[src/rtl/or_result_packer.sv]
`default_nettype none
// ============================================================================
//  Module   : or_result_packer
//  Purpose  : Pops single result bits from the upstream OR stage and packs
//             them into words of a run-time programmable length. Finished
//             words go into a small FIFO that feeds the next stage through a
//             ready/enable pop interface.
//
//  Ports    : CLK, RST        - clock, synchronous active-high reset
//             y_data/y_rdy    - upstream bit and its availability
//             y_en            - pop strobe to upstream (y_rdy & !full & !RST)
//             len_value/len_en- requested word length, method enable
//             len_rdy         - length may be changed (no partial word)
//             dout_en         - downstream pops the head word
//             dout_value      - head word (0 when FIFO empty)
//             dout_rdy        - FIFO non-empty
//
//  Options  : OR_PACKER_MSB_FIRST_EN - when defined, the first bit of a word
//             lands at position L-1 and the last at position 0; otherwise
//             the k-th bit of a word lands at position k.
//
//  Revision : 1.0 - initial release
// ============================================================================
module or_result_packer #(
    parameter int WIDTH = 8,
    parameter int DEPTH = 4,
    parameter int LW    = $clog2(WIDTH) + 1
) (
    input  logic             CLK,
    input  logic             RST,
    input  logic             y_data,
    input  logic             y_rdy,
    output logic             y_en,
    input  logic [LW-1:0]    len_value,
    input  logic             len_en,
    output logic             len_rdy,
    input  logic             dout_en,
    output logic [WIDTH-1:0] dout_value,
    output logic             dout_rdy
);

    localparam int CW = $clog2(WIDTH);
    localparam int PW = $clog2(DEPTH);
    localparam int OW = PW + 1;

    localparam logic [LW-1:0] c_WIDTH_LW = LW'(WIDTH);
    localparam logic [LW-1:0] c_ONE_LW   = LW'(1);
    localparam logic [CW-1:0] c_ONE_CW   = CW'(1);
    localparam logic [PW-1:0] c_ONE_PW   = PW'(1);
    localparam logic [OW-1:0] c_ONE_OW   = OW'(1);
    localparam logic [OW-1:0] c_DEPTH_OW = OW'(DEPTH);

    // ------------------------------------------------------------------
    // State
    // ------------------------------------------------------------------
    logic [LW-1:0]    len_q,    len_d;
    logic [CW-1:0]    count_q,  count_d;
    logic [WIDTH-1:0] shreg_q,  shreg_d;
    logic [PW-1:0]    rd_ptr_q, rd_ptr_d;
    logic [PW-1:0]    wr_ptr_q, wr_ptr_d;
    logic [OW-1:0]    occ_q,    occ_d;
    logic [WIDTH-1:0] mem_q [DEPTH];

    // ------------------------------------------------------------------
    // Combinational decode
    // ------------------------------------------------------------------
    logic             w_full;
    logic             w_empty;
    logic             w_len_take;
    logic [LW-1:0]    w_len_clamped;
    logic [LW-1:0]    w_len_eff;
    logic             w_last;
    logic [WIDTH-1:0] w_word;
    logic             w_push;
    logic             w_pop;

    assign w_full   = (occ_q == c_DEPTH_OW);
    assign w_empty  = (occ_q == '0);

    assign y_en     = y_rdy & ~w_full & ~RST;
    assign len_rdy  = (count_q == '0);
    assign dout_rdy = ~w_empty;
    assign dout_value = w_empty ? '0 : mem_q[rd_ptr_q];

    // Zero and oversize requests both mean "full width".
    always_comb begin
        w_len_clamped = len_value;
        if ((len_value == '0) || (len_value > c_WIDTH_LW)) begin
            w_len_clamped = c_WIDTH_LW;
        end
    end

    // A request arriving at count 0 already governs the bit accepted on the
    // same edge; a blocked request must not influence word completion.
    assign w_len_take = len_en & len_rdy;
    assign w_len_eff  = w_len_take ? w_len_clamped : len_q;
    assign w_last     = ({1'b0, count_q} == (w_len_eff - c_ONE_LW));

    // Partial word including the bit being accepted this cycle.
`ifdef OR_PACKER_MSB_FIRST_EN
    assign w_word = {shreg_q[WIDTH-2:0], y_data};
`else
    always_comb begin
        w_word          = shreg_q;
        w_word[count_q] = y_data;
    end
`endif

    assign w_push = y_en & w_last;
    assign w_pop  = dout_en & ~w_empty;

    // ------------------------------------------------------------------
    // Next-state logic
    // ------------------------------------------------------------------
    always_comb begin
        len_d    = len_q;
        count_d  = count_q;
        shreg_d  = shreg_q;
        rd_ptr_d = rd_ptr_q;
        wr_ptr_d = wr_ptr_q;
        occ_d    = occ_q;

        if (w_len_take) begin
            len_d = w_len_clamped;
        end

        if (y_en) begin
            if (w_last) begin
                count_d = '0;
                shreg_d = '0;
            end else begin
                count_d = count_q + c_ONE_CW;
                shreg_d = w_word;
            end
        end

        if (w_push) begin
            wr_ptr_d = wr_ptr_q + c_ONE_PW;
        end
        if (w_pop) begin
            rd_ptr_d = rd_ptr_q + c_ONE_PW;
        end

        case ({w_push, w_pop})
            2'b10:   occ_d = occ_q + c_ONE_OW;
            2'b01:   occ_d = occ_q - c_ONE_OW;
            default: occ_d = occ_q;
        endcase
    end

    // ------------------------------------------------------------------
    // Registers
    // ------------------------------------------------------------------
    always_ff @(posedge CLK) begin
        if (RST) begin
            len_q    <= c_WIDTH_LW;
            count_q  <= '0;
            shreg_q  <= '0;
            rd_ptr_q <= '0;
            wr_ptr_q <= '0;
            occ_q    <= '0;
        end else begin
            len_q    <= len_d;
            count_q  <= count_d;
            shreg_q  <= shreg_d;
            rd_ptr_q <= rd_ptr_d;
            wr_ptr_q <= wr_ptr_d;
            occ_q    <= occ_d;
        end
    end

    // Storage needs no reset: contents are only visible while occupied, and
    // w_push is already blocked during reset through y_en.
    always_ff @(posedge CLK) begin
        if (w_push) begin
            mem_q[wr_ptr_q] <= w_word;
        end
    end

endmodule
`default_nettype wire

[config.mk]
export PLATFORM = asap7
export DESIGN_NAME = or_result_packer
export DESIGN_NICKNAME = d
export VERILOG_FILES = /design/src/rtl/or_result_packer.sv
export SDC_FILE = /design/constraint.sdc
export NUM_CORES = 1
export LEC_CHECK = 0
export BUFFER_PORTS_ARGS = -buffer_cell BUFx2_ASAP7_75t_R
export CELL_PAD_IN_SITES_DETAIL_PLACEMENT = 1
export CELL_PAD_IN_SITES_GLOBAL_PLACEMENT = 1
export CORE_ASPECT_RATIO = 0.5
export CORE_MARGIN = 0.5
export CORE_UTILIZATION = 30
export CORNER = WC
export CTS_BUF_LIST = BUFx4_ASAP7_75t_R
export DETAILED_ROUTE_END_ITERATION = 8
export PLACE_DENSITY = 0.62
export SETUP_SLACK_MARGIN = 10.0
export SYNTH_ARGS = -nofsm -noshare
export SYNTH_HDL_FRONTEND = slang
export SYNTH_SLANG_ARGS = --single-unit
[constraint.sdc]
# times in ps, capacitances in fF
create_clock -name CLK -period 808 [get_ports CLK]
set_input_delay 121.2 -clock CLK [delete_from_list [all_inputs] [get_ports CLK]]
set_output_delay 121.2 -clock CLK [all_outputs]
set_load 10 [all_outputs]
==> flow_metrics.env, run 1 <==
export IMPL_ys_ff_latch=56
export IMPL_p_int_mw=0.0990
export IMPL_via_per_inst=6.95
export IMPL_ys_warn_count=1
export IMPL_finalWirelength_um=840
export IMPL_clock_fmax_ghz=1.57
export IMPL_grt_max_degree=33
export IMPL_clkTransAtPathRegs_ps=49
export IMPL_rows=31
export IMPL_numCtsBuffers=5
export IMPL_peakVddDrop_uv=653
export IMPL_area_delta_synth_final_pct=5.30
export IMPL_grt_setup_unrepaired="false"
export IMPL_pre_cts_slack_ps=175
export IMPL_die_h_um=9.64
export IMPL_drive_above_1_share_pct=29.2
export IMPL_finClkSkew_ps=7.28
export IMPL_drtIter0Drc=37
export IMPL_p_clk_share_pct=21.1
export IMPL_async_reset_ff_share_pct=0
export IMPL_period_needed_ps=637
export IMPL_antenna_cells=0
export IMPL_worst_ep_arrival_time_ps=705
export IMPL_yosysTopAreaCellShare_pct=36.4
export IMPL_min_path_type="input port to register"
export IMPL_route_vias_total=2907
export IMPL_synth_nets=358
export IMPL_p_comb_share_pct=30.7
export IMPL_min_from="len_value[1]"
export IMPL_core_sq_um=144
export IMPL_multi_input_comb_area_sq_um=25.2
export IMPL_seq_area_sq_um=16.3
export IMPL_syn_cell_area_sq_um=44.8
export IMPL_drc_errors=0
export IMPL_drv_slew=0
export IMPL_dominantRegCellSynth="DFFHQNx1"
export IMPL_routedWlPerCell_um=2.01
export IMPL_syn_area_per_cell_sq_um=0.129
export IMPL_post_route_period_util_pct=78.8
export IMPL_design_area_sq_um=47.2
export IMPL_cp_end_kind="register"
export IMPL_dieArea_sq_um=176
export IMPL_ys_top_cells_by_area="DFFHQNx1 (36%), AOI21x1 (12%), AND3x1 (8.4%)"
export IMPL_status="finished clean"
export IMPL_grt_first_pass_wirelength_um=1380
export IMPL_r2r_start="count_q[0]"
export IMPL_netlist_instances=348
export IMPL_p_leak_nw=585
export IMPL_tritoncts="done"
export IMPL_place_area_sq_um=46.2
export IMPL_finalHoldViolCount=0
export IMPL_root_buffer="BUFx4"
export IMPL_fill_cells=789
export IMPL_cts_resized=0
export IMPL_insertion_delay_ps=88
export IMPL_cts_hold_repair_buffers=0
export IMPL_seqPwrFrac_pct=48.2
export IMPL_critical_path_required_ps=876
export IMPL_start_util_pct=31.1
export IMPL_ctsLongestPathBuffers=2
export IMPL_yosysMostFrequentCell="DFFHQNx1"
export IMPL_synth_cell_types=31
export IMPL_fin_tns_setup_ps=0
export IMPL_htreeDepth=2
export IMPL_grt_usage_pct=6.15
export IMPL_drtPass1Iterations=4
export IMPL_ant_nets=0
export IMPL_tightest_slew_ps=218
export IMPL_die_w_um=18.3
export IMPL_design_portCount=21
export IMPL_p_switching_mw=0.0533
export IMPL_critPathLaunchType="register"
export IMPL_p_per_area_nw_per_um2=3240
export IMPL_routabilityCongestion=0.558
export IMPL_grt_overflow=0
export IMPL_finalSetupViolations=0
export IMPL_numPortBuffers=20
export IMPL_drv_cap=0
export IMPL_cts_setup_buffers=0
export IMPL_clock_sinks=56
export IMPL_synth_commonest_cells="DFFHQNx1 (56), AOI21x1 (47), AND3x1 (43)"
export IMPL_finalNetCount=365
export IMPL_fin_ws_ps=171
export IMPL_synth_top_area_cell="DFFHQNx1"
export IMPL_path_class="register to register"
export IMPL_switching_share_pct=34.9
export IMPL_hpwlAfterDp_um=651
export IMPL_startpoint="count_q[0]"
export IMPL_slew_headroom_pct=31.8
export IMPL_first_global_vias=2787
export IMPL_yosysSeqAreaShare_pct=36.4
export IMPL_crit_fanout=20
==> kinds of logic after synthesis <==
kind of cell           synth area share, %
AO/OA/AOI/OAI                         27.3
AND/OR/NAND/NOR                       27.2
flip-flops                            36.4
buffers and inverters                 7.28
XOR/XNOR                              1.82
==> area by class of cell <==
cell class / count / area share (%)
multi-input combinational: 241 / 53.5
sequential: 56 / 34.6
tap: 62 / 3.83
timing repair buffer: 21 / 3.24
inverter: 30 / 2.78
clock buffer: 5 / 1.08
clock inverter: 3 / 0.988
==> critical path, stage by stage (launching register included) <==
cell      delay (ps)
DFFHQNx1         137
AND4x2           121
OR3x1             49
AOI211x1          35
AO21x1            47
OA211x2          100
NAND2x2           67
AND3x2            56
==> stage by stage <==
step / total power [mW] / utilization (%) / instances / hold slack (ps)
CTS: 0.154 / 32.7 / 418 / 70.8
floorplan: 0.116 / - / 348 / 75.8
global route: 0.157 / 32.7 / 418 / 70.0
finish: 0.153 / 32.7 / 418 / 71.3
global placement: 0.123 / 32.1 / 410 / 78.0
detailed placement: 0.124 / 32.1 / 410 / 78.5
==> routing by layer <==
layer,up-vias,share of wire [%],global-route usage [%],routed length [um]
M6,0,0,0,0
M1,1209,-,-,-
M2,1614,48,14.7,407
M3,70,46,11.9,387
M7,-,0,0,0
M5,0,1.9,1.58,16
M4,14,3.5,1.49,29
==> sequential cells by signal (all words and copies together) (netlist names), named ones only <==
signal and cells:
count_q 3, len_q 4, mem_q 32, occ_q 3
rd_ptr_q 2, shreg_q 8, wr_ptr_q 2
==> placed cells by master, fill, tap and decap left out <==
master,count
AOI21x1,47
AO211x2,2
NOR2x1,9
NOR2x2,1
DFFHQNx1,55
AND3x2,1
NAND3x2,1
AND2x2,8
NAND2x2,4
OR3x1,20
AND4x2,1
OAI21x1,1
OA211x2,19
INVx2,1
OR4x1,2
AO31x2,1
DFFHQNx2,1
BUFx2,21
INVx1,30
AOI221x1,1
INVx4,1
AND3x1,43
NAND2x1,26
NAND3x1,1
AO21x1,11
AND4x1,1
XNOR2x2,4
BUFx4,5
CKINVDCx5p33,1
OR2x2,14
AOI211x1,4
OA21x2,18
XNOR2x1,1
==> worst paths after layout <==
kind	endpoint	slack (ps)	cells past startpoint
hold reg to reg	mem_q[3][4]	77	1
hold / removal	len_q[1]	71	3
setup / recovery	wr_ptr_q[1]	171	7
setup reg to reg	wr_ptr_q[1]	171	7
==> power by group through the flow <==
| stage | clock network [mW] | registers [mW] | logic, mW |
|---|---|---|---|
| after floorplan | 0 | 0.0756 | 0.0409 |
| after global placement | 0 | 0.0764 | 0.0469 |
| after detailed placement | 0 | 0.0766 | 0.0473 |
| after CTS | 0.0329 | 0.0737 | 0.0473 |
| after global routing | 0.0347 | 0.0740 | 0.0487 |
| final | 0.0323 | 0.0736 | 0.0469 |
(Power assumes the default switching activity.)
==> inputs of run 2 (changes only) <==
==> constraint.sdc (replaced) <==
# times in ps, capacitances in fF
create_clock -name CLK -period 660 [get_ports CLK]
set_input_delay 99 -clock CLK [delete_from_list [all_inputs] [get_ports CLK]]
set_output_delay 99 -clock CLK [all_outputs]
set_load 10 [all_outputs]
==> run 2 against run 1 <==
  * Maximum frequency grew 9.8%
  * Sequential cell count did not move
  * Total power grew 22%
  * Routed wire length grew 3.1%
  * Combinational power is 23% higher
  * Non-clock buffer count grew 4
  * Sequential power rose by 22%
  * Largest power group unchanged
==> flow_metrics.env, run 2 (synthesized netlist as in run 1, its figures left out) <==
export IMPL_grt_setup_unrepaired="false"
export IMPL_finalWirelength_um=866
export IMPL_insertion_delay_ps=89
export IMPL_dieArea_sq_um=176
export IMPL_final_cell_mix="DFFHQNx1 (55), AOI21x1 (47), AND3x1 (43), INVx1 (30), NAND2x1 (26)"
export IMPL_drtIter0Drc=42
export IMPL_hpwlAfterDp_um=680
export IMPL_fin_util_pct=32.9
export IMPL_fin_tns_setup_ps=0
export IMPL_largest_register_ffs=32
export IMPL_routedWlPerCell_um=2.05
export IMPL_path_class="register to register"
export IMPL_post_route_period_util_pct=87.9
export IMPL_min_path_cells=3
export IMPL_pre_cts_slack_ps=52.6
export IMPL_cts_hold_repair_buffers=0
export IMPL_clock_sinks=56
export IMPL_worst_ep_arrival_time_ps=649
export IMPL_ctsLongestPathBuffers=2
export IMPL_grt_usage_pct=6.31
export IMPL_ant_nets=0
export IMPL_peakVddDrop_uv=750
export IMPL_hold_path_end="len_q[1]"
export IMPL_first_global_vias=2879
export IMPL_core_sq_um=144
export IMPL_path_cells="AND4x2, OR3x1, AOI211x1, AO21x1, OA211x2, NAND2x2, AND3x2"
export IMPL_drtPass1Iterations=3
export IMPL_worstRegToRegCells=7
export IMPL_min_path_type="input port to register"
export IMPL_die_h_um=9.64
export IMPL_critPathLaunchType="register"
export IMPL_finClkSkew_ps=8.05
export IMPL_numPortBuffers=20
export IMPL_finalHoldViolCount=0
export IMPL_tritoncts="done"
export IMPL_grt_first_pass_wirelength_um=1400
export IMPL_routabilityCongestion=0.523
export IMPL_place_inst=414
export IMPL_critical_path_required_ps=729
export IMPL_via_per_inst=6.86
export IMPL_p_per_area_nw_per_um2=3930
export IMPL_tightest_slew_ps=211
export IMPL_numCtsBuffers=5
export IMPL_grt_max_degree=33
export IMPL_period_needed_ps=580
export IMPL_cp_end_kind="register"
export IMPL_stdcell_count=422
export IMPL_reg_top3="mem_q: 32 flops, shreg_q: 8 flops, len_q: 4 flops"
export IMPL_status="finished clean"
export IMPL_antenna_cells=0
export IMPL_r2r_start="count_q[1]"
export IMPL_finalSetupViolations=0
export IMPL_htreeDepth=2
export IMPL_regToRegSetupSlack_ps=80
export IMPL_clkTransAtPathRegs_ps=48
export IMPL_rr_endpoint="wr_ptr_q[1]"
export IMPL_clock_fmax_ghz=1.72
export IMPL_die_w_um=18.3
export IMPL_top_register="mem_q"
export IMPL_cpMaxStageDelayCell="AND4x2"
export IMPL_min_from="len_value[1]"
export IMPL_final_common_cell="DFFHQNx1"
export IMPL_start_util_pct=31.1
export IMPL_fill_cells=821
export IMPL_slew_headroom_pct=34.0
export IMPL_root_buffer="BUFx4"
export IMPL_drv_slew=0
export IMPL_drive_above_1_share_pct=30.0
export IMPL_p_leak_nw=590
export IMPL_design_portCount=21
export IMPL_drc_errors=0
export IMPL_area_delta_synth_final_pct=5.95
export IMPL_path_buf_inv=0
export IMPL_slowest_delay_ps=101
export IMPL_grt_overflow=0
export IMPL_crit_fanout=20
export IMPL_route_vias_total=2895
export IMPL_cpLargestDelayFamily="simple AND/OR/NAND/NOR gates"
export IMPL_finalNetCount=369
export IMPL_fin_ws_ps=80.0
export IMPL_cts_resized=0
export IMPL_drv_cap=0
export IMPL_cts_setup_buffers=0
export IMPL_rows=31
-- run 2: cell count changes in the layout (fill, tap and decap cells not counted) --
cell | before | now
BUFx2 | 21 | 25
-- run 2: final cells by class --
cell class              count  area, sq um  area share, %
multi-input cells         241         25.2           53.1
clock inverters             3        0.467          0.982
flip-flops and latches     56         16.3           34.4
well taps                  62         1.81           3.81
clock buffers               5        0.510           1.07
inverters                  30         1.31           2.76
repair buffers             25         1.82           3.84
-- run 2: per-stage QoR --
step                      hold slack, ps  total power [mW]  instance area, sq um
after global routing                52.9             0.193                  47.5
after detailed placement            78.9             0.151                  46.5
after floorplan                     75.8             0.142                  44.8
final                               51.7             0.187                  47.5
after global placement              77.5             0.151                  46.5
after CTS                           51.2             0.188                  47.5
-- run 2: worst max-delay path by stage --
stage               startpoint          end  slack (ps)  cells past startpoint
global route        count_q[1]  wr_ptr_q[1]          60                      7
finish              count_q[1]  wr_ptr_q[1]          80                      7
floorplan             occ_q[0]   count_q[2]         127                      9
CTS                 count_q[1]  wr_ptr_q[1]          85                      7
detailed placement      len_en  wr_ptr_q[1]          53                      8
global placement        len_en  wr_ptr_q[1]          64                      8
-- run 2: per-layer routing --
metal,global-route usage [%],wire (um),vias to the layer above
M1,-,-,1217
M2,14.1,392,1579
M3,13.6,421,85
M4,1.36,38,14
M5,1.33,13,0
M6,0,0,0
M7,0,0,-
-- run 2: power by group --
part / leakage (nW) / internal (mW) / switching (mW) / total, mW
logic: 408 / 0.0232 / 0.0339 / 0.0575
registers: 169 / 0.0854 / 0.00422 / 0.0897
clock network: 12.3 / 0.0128 / 0.0269 / 0.0397
-- run 2: tightest hold or removal path, stage by stage --
cell and delay, ps:
BUFx2 31, NAND3x2 21, AOI21x1 15
